`config.mk`:
```
export PLATFORM = asap7
export DESIGN_NAME = rsv_route_stage
export DESIGN_NICKNAME = d
export VERILOG_FILES = /design/src/rtl/rsv_pkg.sv /design/src/rtl/rsv_route_calc.sv /design/src/rtl/rsv_route_stage.sv
export SDC_FILE = /design/constraint.sdc
export NUM_CORES = 1
export LEC_CHECK = 0
export ABC_AREA = 0
export CAP_MARGIN = 15
export CORE_UTILIZATION = 68
export CORNER = WC
export DETAILED_ROUTE_END_ITERATION = 8
export DONT_BUFFER_PORTS = 1
export PLACE_DENSITY = 0.87
export SLEW_MARGIN = 0
export SYNTH_ARGS = -nofsm -noshare
export SYNTH_HDL_FRONTEND = slang
export SYNTH_SLANG_ARGS = --single-unit
```
`constraint.sdc`:
```
# times in ps, capacitances in fF
create_clock -name clk -period 1250 [get_ports clk]
set_input_delay 250 -clock clk [delete_from_list [all_inputs] [get_ports clk]]
set_output_delay 250 -clock clk [all_outputs]
set_load 2 [all_outputs]
```
`src/rtl/rsv_pkg.sv`:
```
// rsv_pkg: shared port-select encoding for the reservation/decode path.
// Revision 1.0
`default_nettype none

package rsv_pkg;

  typedef logic [2:0] rsv_sel_t;

  localparam rsv_sel_t SEL_N     = 3'b000;
  localparam rsv_sel_t SEL_E     = 3'b001;
  localparam rsv_sel_t SEL_S     = 3'b010;
  localparam rsv_sel_t SEL_W     = 3'b011;
  localparam rsv_sel_t SEL_LOCAL = 3'b100;
  localparam rsv_sel_t SEL_MIS   = 3'b101;

endpackage

`default_nettype wire

```
`src/rtl/rsv_route_calc.sv`:
```
// rsv_route_calc: combinational destination -> output-port select (XY, or YX with RSV_YX_ROUTE_EN).
// Revision 1.0
`default_nettype none

module rsv_route_calc
  import rsv_pkg::*;
#(
  parameter int X_W     = 3,
  parameter int Y_W     = 3,
  parameter int MESH_X  = 8,
  parameter int MESH_Y  = 8,
  parameter int LOCAL_X = 0,
  parameter int LOCAL_Y = 0
) (
  input  logic [X_W-1:0] i_dst_x,
  input  logic [Y_W-1:0] i_dst_y,
  output rsv_sel_t       o_sel
);

  localparam logic [31:0] c_MESH_X  = 32'(MESH_X);
  localparam logic [31:0] c_MESH_Y  = 32'(MESH_Y);
  localparam logic [31:0] c_LOCAL_X = 32'(LOCAL_X);
  localparam logic [31:0] c_LOCAL_Y = 32'(LOCAL_Y);

  // Widen to 32 bits so mesh bounds beyond the field range compare unsigned.
  logic [31:0] w_x;
  logic [31:0] w_y;
  logic        w_invalid;

  assign w_x       = 32'(i_dst_x);
  assign w_y       = 32'(i_dst_y);
  assign w_invalid = (w_x >= c_MESH_X) || (w_y >= c_MESH_Y);

  always_comb begin
    o_sel = SEL_LOCAL;
    if (w_invalid)              o_sel = SEL_MIS;
`ifdef RSV_YX_ROUTE_EN
    else if (w_y > c_LOCAL_Y)   o_sel = SEL_S;
    else if (w_y < c_LOCAL_Y)   o_sel = SEL_N;
    else if (w_x > c_LOCAL_X)   o_sel = SEL_E;
    else if (w_x < c_LOCAL_X)   o_sel = SEL_W;
`else
    else if (w_x > c_LOCAL_X)   o_sel = SEL_E;
    else if (w_x < c_LOCAL_X)   o_sel = SEL_W;
    else if (w_y > c_LOCAL_Y)   o_sel = SEL_S;
    else if (w_y < c_LOCAL_Y)   o_sel = SEL_N;
`endif
    else                        o_sel = SEL_LOCAL;
  end

endmodule

`default_nettype wire

```
`src/rtl/rsv_route_stage.sv`:
```
// rsv_route_stage: flit input FIFO storing a per-flit route select computed at enqueue.
// Config macro: RSV_YX_ROUTE_EN (YX routing order). Revision 1.0
`default_nettype none

module rsv_route_stage
  import rsv_pkg::*;
#(
  parameter int WIDTH   = 64,
  parameter int X_W     = 3,
  parameter int Y_W     = 3,
  parameter int MESH_X  = 8,
  parameter int MESH_Y  = 8,
  parameter int LOCAL_X = 0,
  parameter int LOCAL_Y = 0,
  parameter int DEPTH   = 4
) (
  input  logic                     clk,
  input  logic                     reset_n,
  input  logic [WIDTH-1:0]         in_flit,
  input  logic                     in_valid,
  output logic                     in_ready,
  output logic [WIDTH-1:0]         out_flit,
  output rsv_sel_t                 out_sel,
  output logic                     out_valid,
  input  logic                     out_ready,
  output logic [$clog2(DEPTH):0]   occupancy
);

  localparam int PTR_W = $clog2(DEPTH);
  localparam logic [PTR_W:0] c_DEPTH = (PTR_W+1)'(DEPTH);

  logic [WIDTH-1:0] r_mem     [DEPTH];
  rsv_sel_t         r_sel_mem [DEPTH];
  logic [PTR_W-1:0] r_wptr;
  logic [PTR_W-1:0] r_rptr;
  logic [PTR_W:0]   r_occ;

  logic             w_push;
  logic             w_pop;
  logic             w_not_empty;
  rsv_sel_t         w_in_sel;

  rsv_route_calc #(
    .X_W     (X_W),
    .Y_W     (Y_W),
    .MESH_X  (MESH_X),
    .MESH_Y  (MESH_Y),
    .LOCAL_X (LOCAL_X),
    .LOCAL_Y (LOCAL_Y)
  ) u_route_calc (
    .i_dst_x (in_flit[X_W+Y_W-1:Y_W]),
    .i_dst_y (in_flit[Y_W-1:0]),
    .o_sel   (w_in_sel)
  );

  assign w_not_empty = (r_occ != '0);
  assign in_ready    = (r_occ != c_DEPTH);
  assign w_push      = in_valid && in_ready;
  assign w_pop       = w_not_empty && out_ready;

  // Storage is not reset; occupancy alone decides what is valid.
  always_ff @(posedge clk) begin
    if (w_push) begin
      r_mem[r_wptr]     <= in_flit;
      r_sel_mem[r_wptr] <= w_in_sel;
    end
  end

  always_ff @(posedge clk or negedge reset_n) begin
    if (!reset_n) begin
      r_wptr <= '0;
      r_rptr <= '0;
      r_occ  <= '0;
    end else begin
      if (w_push) r_wptr <= r_wptr + 1'b1;
      if (w_pop)  r_rptr <= r_rptr + 1'b1;
      if (w_push && !w_pop)      r_occ <= r_occ + 1'b1;
      else if (w_pop && !w_push) r_occ <= r_occ - 1'b1;
    end
  end

  assign out_valid = w_not_empty;
  assign out_flit  = w_not_empty ? r_mem[r_rptr]     : '0;
  assign out_sel   = w_not_empty ? r_sel_mem[r_rptr] : SEL_N;
  assign occupancy = r_occ;

endmodule

`default_nettype wire

```
==> results of run 1 <==
==> cell usage after synthesis <==
library cell	n	area share
AND2x2	69	0.033
AND3x1	68	0.032
AO21x1	205	0.097
AO21x2	62	0.034
AOI21x1	2	0.0013
BUFx12f	8	0.011
BUFx2	63	0.025
BUFx3	35	0.017
BUFx6f	14	0.011
DFFASRHQNx1	7	0.014
DFFHQNx1	268	0.42
INVx1	145	0.034
INVx2	1	0.00031
NAND2x1	140	0.066
NAND2x2	3	0.0024
NAND3x1	1	0.00087
NOR2x1	135	0.064
OA211x2	139	0.088
OA21x2	73	0.040
OR2x2	1	0.00047
OR3x1	6	0.0028
TIEHIx1	1	0.00024
XNOR2x2	4	0.0035
XOR2x2	1	0.00087
==> registers in the layout, summed over array words and instances (netlist names) <==
register,count
r_wptr,2
r_rptr,2
r_mem,256
occupancy,3
r_sel_mem,12
==> routing by layer <==
layer,GRT usage,part of all wire
M2,0.263,0.36
M3,0.222,0.46
M4,0.0353,0.13
M5,0.0327,0.043
M6,0,0
M7,0,0
==> worst paths after layout <==
check,endpoint,slack [ps],depth (start not counted)
min in group asynchronous,r_wptr[0],81,0
worst max register to register,r_mem[2][18],538,6
worst min register to register,r_sel_mem[0][0],80,1
worst max-delay path,out_flit[7],339,5
worst min-delay path,r_sel_mem[0][0],80,1
max in group asynchronous,occupancy[2],1143,0
==> area by class of cell <==
class	count	area (um^2)	area share
Clock buffer	58	8.43	0.0451
Inverter	146	6.43	0.0344
Multi-Input combinational cell	909	86.2	0.461
Sequential cell	275	80.8	0.432
Tap cell	120	3.50	0.0187
Tie cell	7	0.306	0.00164
Timing Repair Buffer	15	1.39	0.00740
==> through the flow <==
stage / instances / instance area, um^2 / util
after floorplan: 1457 / 186 / -
after global placement: 1472 / 179 / 0.670
after detailed placement: 1472 / 179 / 0.670
after CTS: 1530 / 187 / 0.701
after global routing: 1530 / 187 / 0.701
final: 1530 / 187 / 0.701
==> cells by family after synthesis <==
family,share of synthesized area
AOI/OAI and AO/OA,0.260
and+or+nand+nor,0.201
DFF,0.436
buffers and inverters,0.0982
xor gates and xnor gates,0.00433
other,0.000236
==> worst max-delay path, delay by kind of cell, from the launching register on <==
family / cells / cell delay [ps]
AO/OA/AOI/OAI: 2 / 108
flip-flops: 1 / 90
AND/OR/NAND/NOR: 1 / 30
buffers and inverters: 2 / 264
==> power groups by stage <==
stage	clock network (mW)	logic [mW]	registers, mW
detailed placement	0	0.520	0.459
global placement	0	0.514	0.457
CTS	0.166	0.522	0.451
global route	0.173	0.548	0.456
finish	0.166	0.521	0.451
floorplan	0	0.501	0.453
==> metrics, run 1 <==
TNS Setup=0 ps; status=finished with violations; yosys warns=1; hold path start=r_sel_mem[0][0]; GRT Total Usage=0.113; I/O Pins=140; crit path kind=reg -> out; CTS root buf=BUFx4; P per Cell Area=6080 mW/mm^2; vias in the first global route=10674; slew margin rel.=-0.0449; Pwr Total=~1.1 mW; Final period util=0.729; combinational share of power=0.458; Worst Max-Slew Pin Slew=about 330 ps; FP Rows=60; ant diodes=0; postcts setup bufs=0; Final Net Count=1456; Detailed Route WL=between 3 and 4 mm; Initial Util=0.694; Skew-Pair Late Insertion Delay=about 130 ps; final number of hold-violating endpoints=0; Inserted Clock Buffers=34; Longest Clk Path Bufs=3; Layout fillers=approximately 1400; Arr. time, crit path=approximately 660 ps; synthesized area=185 um^2; Final HPWL DP=between 2 and 2.5 mm; die footprint=~340 um^2; Fmax achieved=approximately 1100 MHz; leak pwr=2120 nW; Critical Path Fanout Max=73; total internal power=about 0.75 mW; min-delay worst type=reg -> reg; Tmin final=roughly 900 ps; post_cts resized=0; CP Data Required Time=1000 ps; M2 Wirelength=~1.2 mm; largest net degree at the start of global routing=a little over 100; routed wl M4=roughly 440 um; WL/cell=2.14 um; Seq/Total Area, Yosys=0.436; CP cell instances=BUFx5 -> BUFx2 -> NAND2x1 -> OA211x2 -> OA21x2; RSZ-0062 raised after global routing=false; Crit. Startpoint=r_rptr[0]; Flop pwr share=0.397; Hold Slack=80.0 ps; first-pass GRT wire length=~5.2 mm; GPL Wtd Cong=0.533; Starting DRT DRC Count=299; M3 WL=about 1.5 mm; switching part of the total=0.335; most frequent cells in the layout=DFFHQNx1, AO21x1, INVx1; max_cap viols=0; ANT nets after route=0; #FFs+latches synth=~280; ratio of cells with drive above 1 in the final layout=0.303; peak supply drop=between 3 and 4 mV; clock tree sinks=275; setup slack after layout=approximately 340 ps; CP peak stage delay=161 ps; clock slew at reported path FFs=between 20 and 25 ps; Buffers on Ports=0; grt total ovfl=0; # setup viols final=0; worst clock skew=around 11 ps; Hold-fix buffers, CTS=0; worst reg2reg path startpoint=r_wptr[1]; Die Ht=~19 um; Psw=approximately 0.38 mW; DRC viols=0; most common cell after layout, fill and taps aside=DFFHQNx1; startpoint types=flop; H-tree levels=2; pre-CTS setup slack=about 480 ps; Syn Inst Count=between 1000 and 1500; syn_area_per_cell=about 0.13 um^2; Die Wd=around 19 um; Netlist cell types=24; Clock Power Share=0.146; Area Growth Syn to Fin=0.976%; CTS tree=done; DR vias/cell=7.73; Core Area=roughly 270 um^2; TritonRoute pass-1 iters=4; failing checks=max-slew violations; Vias=roughly 12000; Slew Viols, Final=26; Worst setup EP type=primary output; Crit-path slowest cell=BUFx2
(Power assumes the default switching activity.)
==> inputs of run 2 (changes only) <==
--- a/config.mk
+++ b/config.mk
@@ -7,11 +7,11 @@
 export LEC_CHECK = 0
 export ABC_AREA = 0
 export CAP_MARGIN = 15
-export CORE_UTILIZATION = 68
+export CORE_UTILIZATION = 57
 export CORNER = WC
 export DETAILED_ROUTE_END_ITERATION = 8
 export DONT_BUFFER_PORTS = 1
-export PLACE_DENSITY = 0.87
+export PLACE_DENSITY = 0.78
 export SLEW_MARGIN = 0
 export SYNTH_ARGS = -nofsm -noshare
 export SYNTH_HDL_FRONTEND = slang
==> constraint.sdc (replaced) <==
# times in ps, capacitances in fF
create_clock -name clk -period 810 [get_ports clk]
set_input_delay 162 -clock clk [delete_from_list [all_inputs] [get_ports clk]]
set_output_delay 162 -clock clk [all_outputs]
set_load 2 [all_outputs]
==> run 2 against run 1 <==
- the run now ends clean
- largest cell class unchanged
- largest power group unchanged
- global-route usage fell by 1.0 points
- routed wire length rose by 6.3%
- final area rose by 0.54%
- non-clock buffer count rose by 9
- clock skew rose by 1.2 ps
- highest routed layer unchanged
- final cell count rose by 1.5%
==> metrics, run 2 (synthesis gave the netlist of run 1 again) <==
status=finished clean; Psw=0.595 mW (+56%); final number of hold-violating endpoints=0 (unchanged); Detailed Route WL=3.49 mm (+6.3%); setup slack, reg-to-reg=245 ps (-293 ps); largest net degree at the start of global routing=91 (-9.9%); TNS Setup=0 ps (unchanged); postcts setup bufs=0 (unchanged); crit path kind=reg -> out; CTS root buf=BUFx4; peak supply drop=2.63 mV (-20%); Arr. time, crit path=552 ps (-109 ps); Tmin final=between 700 and 800 ps; CP Data Required Time=648 ps (-352 ps); Area Growth Syn to Fin=1.52%; max_cap viols=0 (unchanged); leak pwr=2140 nW (+0.70%); Buffers on Ports=0 (unchanged); Critical Path Fanout Max=90 (+23%); Layout fillers=1679 (+23%); largest register by flop count=r_mem; Clock Power Share=0.143 (-0.003); Inserted Clock Buffers=35 (+2.9%); startpoint types=flop; Final Net Count=1466 (+0.69%); vias in the first global route=10572 (-0.96%); TritonRoute pass-1 iters=4 (unchanged); Worst setup EP type=primary output; clock slew at reported path FFs=22 ps (-2 ps); worst clock skew=11.7 ps (+1.16 ps); I/O Pins=140 (unchanged); ant diodes=0 (unchanged); FP Rows=66 (+10%); grt total ovfl=0 (unchanged); die footprint=401 um^2 (+17%); clock tree sinks=275 (unchanged); Longest Clk Path Bufs=3 (unchanged); switching part of the total=0.339 (+0.00381); Initial Util=0.578 (-0.116); Die Ht=20.0 um (+8.2%); most frequent cells in the layout=DFFHQNx1, AO21x1, INVx1; RSZ-0062 raised after global routing=false; Core Area=320 um^2 (+20%); total internal power=1.16 mW (+54%); first-pass GRT wire length=5.43 mm (+4.8%); DRC viols=0 (unchanged); combinational share of power=0.461 (+0.003); multi-input logic area=86.2 um^2 (unchanged); GRT Total Usage=0.103 (-0.0102); P per Cell Area=9340 mW/mm^2 (+54%); GPL Wtd Cong=0.545 (+2.3%); Worst Max-Slew Pin Slew=255 ps (-79.7 ps); # setup viols final=0 (unchanged); post_cts resized=0 (unchanged); DR vias/cell=7.67 (-0.80%); Sequential Area=80.8 um^2 (unchanged); ANT nets after route=0 (unchanged); Flop pwr share=0.396 (about the same); slew margin rel.=0.204 (+0.249); Die Wd=20.0 um (+8.2%); Skew-Pair Late Insertion Delay=135 ps (+2 ps); Slew Viols, Final=0 (-100%); Final HPWL DP=2.10 mm (+4.2%); Final period util=0.882; min-delay worst type=in -> async; H-tree levels=2 (unchanged); Pwr Total=1.76 mW (+54%); Hold-fix buffers, CTS=1 (+1); Vias=11905 (+0.69%); Starting DRT DRC Count=271 (-9.4%); max reg flops=256 (unchanged); CTS tree=done; most common cell after layout, fill and taps aside=DFFHQNx1; WL/cell=2.24 um (+4.7%); Fmax achieved=around 1400 MHz; ratio of cells with drive above 1 in the final layout=0.308 (+0.00540)
run 2: worst max-delay path, stage by stage, from the launching register on:
cell and delay [ps]:
DFFASRHQNx1 87, BUFx6f 53, BUFx6f 96, NAND2x1 27
OA211x2 62, OA21x2 45
run 2: layout make-up:
cell class / instances / area share
clock buffer: 60 / 0.0437
inverter: 146 / 0.0342
multi-input combinational: 909 / 0.458
sequential: 275 / 0.430
tap: 132 / 0.0205
tie: 7 / 0.00163
timing repair buffer: 24 / 0.0119
run 2: metal layers:
metal | vias to the layer above | wire, um | track usage
M3 | 638 | 1570 | 0.194
M6 | 0 | 0 | 0
M7 | - | 0 | 0
M4 | 130 | 374 | 0.0340
M1 | 4689 | - | -
M5 | 0 | 160 | 0.0314
M2 | 6448 | 1380 | 0.244
run 2: final timing paths:
kind,start,depth (start not counted),end
worst max register to register,occupancy[0],5,r_mem[0][28]
min in group clk,in_flit[5],1,r_mem[2][5]
worst min register to register,r_sel_mem[0][0],1,r_sel_mem[0][0]
worst min-delay path,reset_n,1,r_wptr[0]
max in group asynchronous,reset_n,1,occupancy[2]
worst max-delay path,r_rptr[0],5,out_flit[54]
run 2: metrics by stage:
step | util | cells | hold WS [ps] | cell area, um^2 | worst slack, ps
after global placement | 0.561 | 1492 | 79.0 | 180 | 250
after CTS | 0.587 | 1553 | 22.5 | 188 | 92.9
final | 0.587 | 1553 | 25.0 | 188 | 95.7
after detailed placement | 0.561 | 1492 | 79.8 | 180 | 243
after floorplan | - | 1457 | 76.7 | 186 | 298
after global routing | 0.587 | 1553 | 15.6 | 188 | 71.4
run 2: power by group through the flow:
stage	Combinational [mW]	Clock [mW]	Sequential, mW
2_1_floorplan	0.772	0	0.699
3_3_place_gp	0.800	0	0.706
3_5_place_dp	0.806	0	0.708
4_1_cts	0.811	0.252	0.697
5_1_grt	0.851	0.264	0.705
6_report	0.810	0.250	0.697
==> inputs of run 3 (changes only) <==
--- a/config.mk
+++ b/config.mk
@@ -6,12 +6,11 @@
 export NUM_CORES = 1
 export LEC_CHECK = 0
 export ABC_AREA = 0
-export CAP_MARGIN = 15
-export CORE_UTILIZATION = 57
+export CORE_UTILIZATION = 63
 export CORNER = WC
 export DETAILED_ROUTE_END_ITERATION = 8
 export DONT_BUFFER_PORTS = 1
-export PLACE_DENSITY = 0.78
+export PLACE_DENSITY = 0.81
 export SLEW_MARGIN = 0
 export SYNTH_ARGS = -nofsm -noshare
 export SYNTH_HDL_FRONTEND = slang
==> constraint.sdc (replaced) <==
# times in ps, capacitances in fF
create_clock -name clk -period 720 [get_ports clk]
set_input_delay 144 -clock clk [delete_from_list [all_inputs] [get_ports clk]]
set_output_delay 144 -clock clk [all_outputs]
set_load 2 [all_outputs]
==> run 3 against run 2 <==
- combinational power is 12% higher
- routed wire length fell by 2.6%
- die area is 8.6% lower
- critical path depth is 1 lower
- first-iteration DRC count is 2.2% higher
- clock power increased by 8.0%
- global-route usage rose by 0.80 points
- sequential share of layout area about the same
- clock skew is 1.5 ps lower
- power increased by 12%
==> metrics, run 3 (synthesis gave the netlist of run 1 again) <==
status=finished clean; Critical Path Fanout Max=34 (-62%); CP Data Required Time=576 ps (-72 ps); startpoint types=flop; # setup viols final=0 (unchanged); Clock Power Share=0.138 (-0.005); H-tree levels=2 (unchanged); area post-placement=180 um^2 (+0.17%); FP Rows=63 (-4.5%); Crit-path slowest cell=DFFASRHQNx1; min-delay worst type=in -> reg; postcts setup bufs=0 (unchanged); global routing usage on M2=0.262 (+0.0172); Core Area=291 um^2 (-9.1%); CTS root buf=BUFx4; final number of hold-violating endpoints=0 (unchanged); Psw=0.666 mW (+12%); Worst Max-Slew Pin Slew=244 ps (-10.3 ps); Final period util=0.959; first-pass GRT wire length=5.32 mm (-2.1%); CP peak stage delay=130 ps (+33 ps); max reg flops=256 (unchanged); grt total ovfl=0 (unchanged); crit path kind=reg -> out; die footprint=367 um^2 (-8.6%); Fmax achieved=about 1400 MHz; peak supply drop=4.45 mV (+69%); CP cell instances=AND2x2 -> NAND2x1 -> BUFx2 -> OA21x2; Final HPWL DP=2.02 mm (-3.7%); Arr. time, crit path=546 ps (-6 ps); TritonRoute pass-1 iters=4 (unchanged); Skew-Pair Late Insertion Delay=135 ps (about the same); GR Util M3=0.211 (+0.0179); GRT Total Usage=0.111 (+0.00800); most frequent cells in the layout=DFFHQNx1, AO21x1, INVx1; Crit path max-delay family=flip-flops; ant diodes=0 (unchanged); fin cells=1546 (-0.45%); worst clock skew=10.1 ps (-1.52 ps); Hold Slack=14.0 ps (-11.0 ps); Longest Clk Path Bufs=3 (unchanged); largest net degree at the start of global routing=69 (-24%); Area Growth Syn to Fin=1.42%; RSZ-0062 raised after global routing=false; I/O Pins=140 (unchanged); Die Ht=19.1 um (-4.4%); P per Cell Area=10400 mW/mm^2 (+12%); max_cap viols=0 (unchanged); DR vias/cell=7.62 (-0.53%); M4 Usage GRT=0.0372 (+0.00321); clock slew at reported path FFs=24 ps (about the same); Vias=11788 (-0.98%); Die Wd=19.1 um (-4.4%); slew margin rel.=0.236 (+0.0321); Initial Util=0.636 (+0.0581); leak pwr=2140 nW (+0.20%); Starting DRT DRC Count=277 (+2.2%); Detailed Route WL=3.39 mm (-2.6%); Slew Viols, Final=0 (unchanged); buffer and inverter count on the worst path=1 (-1); vias in the first global route=10574 (+0.019%); Tmin final=690 ps; clock tree sinks=275 (unchanged); ANT nets after route=0 (unchanged); most common cell after layout, fill and taps aside=DFFHQNx1; Worst setup EP type=primary output; GR peak layer=M2; Buffers on Ports=0 (unchanged); CTS tree=done; ratio of cells with drive above 1 in the final layout=0.308 (-0.000487); DRC viols=0 (unchanged); Final Net Count=1470 (+0.27%); Flop pwr share=0.401 (+0.005); TNS Setup=0 ps (unchanged); GPL Wtd Cong=0.537 (-1.4%); largest register by flop count=r_mem; Inserted Clock Buffers=34 (-2.9%); Placed Cells incl. Taps=1490 (-0.13%); total internal power=1.29 mW (+12%); design area=188 um^2 (-0.10%); WL/cell=2.20 um (-2.2%); combinational share of power=0.461 (about the same); switching part of the total=0.339 (+0.000620)
run 3: changes by cell type in the layout (fill, tap and decap cells not counted), sizes merged:
cell  previous run  this run
BUF             84        83
run 3: metal layers:
metal | routed length (um) | vias to the layer above
M2 | 1300 | 6282
M5 | 151 | 2
M1 | - | 4692
M6 | 0 | 0
M7 | 0 | -
M3 | 1530 | 691
M4 | 416 | 121
run 3: path summary, 6_finish.rpt:
kind                                    to  cells after the start  slack [ps]             from
max in group asynchronous        r_wptr[0]                      2         665          reset_n
setup reg to reg              r_mem[2][48]                      5         167     occupancy[0]
hold / removal                 r_mem[2][3]                      1          14       in_flit[3]
setup / recovery              out_flit[55]                      4          30     occupancy[0]
min in group asynchronous     occupancy[1]                      2          31          reset_n
hold reg to reg            r_sel_mem[0][0]                      1          80  r_sel_mem[0][0]
run 3: worst reg2reg max path: stages (launching register included):
cell and delay (ps):
DFFASRHQNx1 130, NAND2x2 46, OA211x2 146, BUFx3 122, NOR2x1 60, AO21x1 40
run 3: what timing repair did:
item / 4_1_cts / 5_1_grt
setup endpoints to repair: 0 / 0
endpoints found under the hold margin: 7 / 7
gates resized for setup: 0 / 0
hold buffers: 1 / 1
run 3: layout make-up:
class	count	area [um^2]
Tap cell	126	3.67
Inverter	146	6.43
Clock buffer	54	7.65
Timing Repair Buffer	29	2.80
Multi-Input combinational cell	909	86.2
Fill cell	1548	103
Tie cell	7	0.306
Sequential cell	275	80.8
run 3: power by group through the flow:
stage,clock network (mW),registers [mW],logic [mW]
after global placement,0,0.797,0.896
final,0.270,0.787,0.905
after global routing,0.284,0.796,0.953
after floorplan,0,0.786,0.869
after CTS,0.272,0.787,0.909
after detailed placement,0,0.800,0.904
run 3: per-stage QoR:
step                worst slack, ps  total power, mW   util
finish                         29.7             1.96  0.645
global route                   2.42             2.03  0.645
CTS                            25.3             1.97  0.645
detailed placement              172             1.70  0.618
global placement                177             1.69  0.618
floorplan                       226             1.66      -
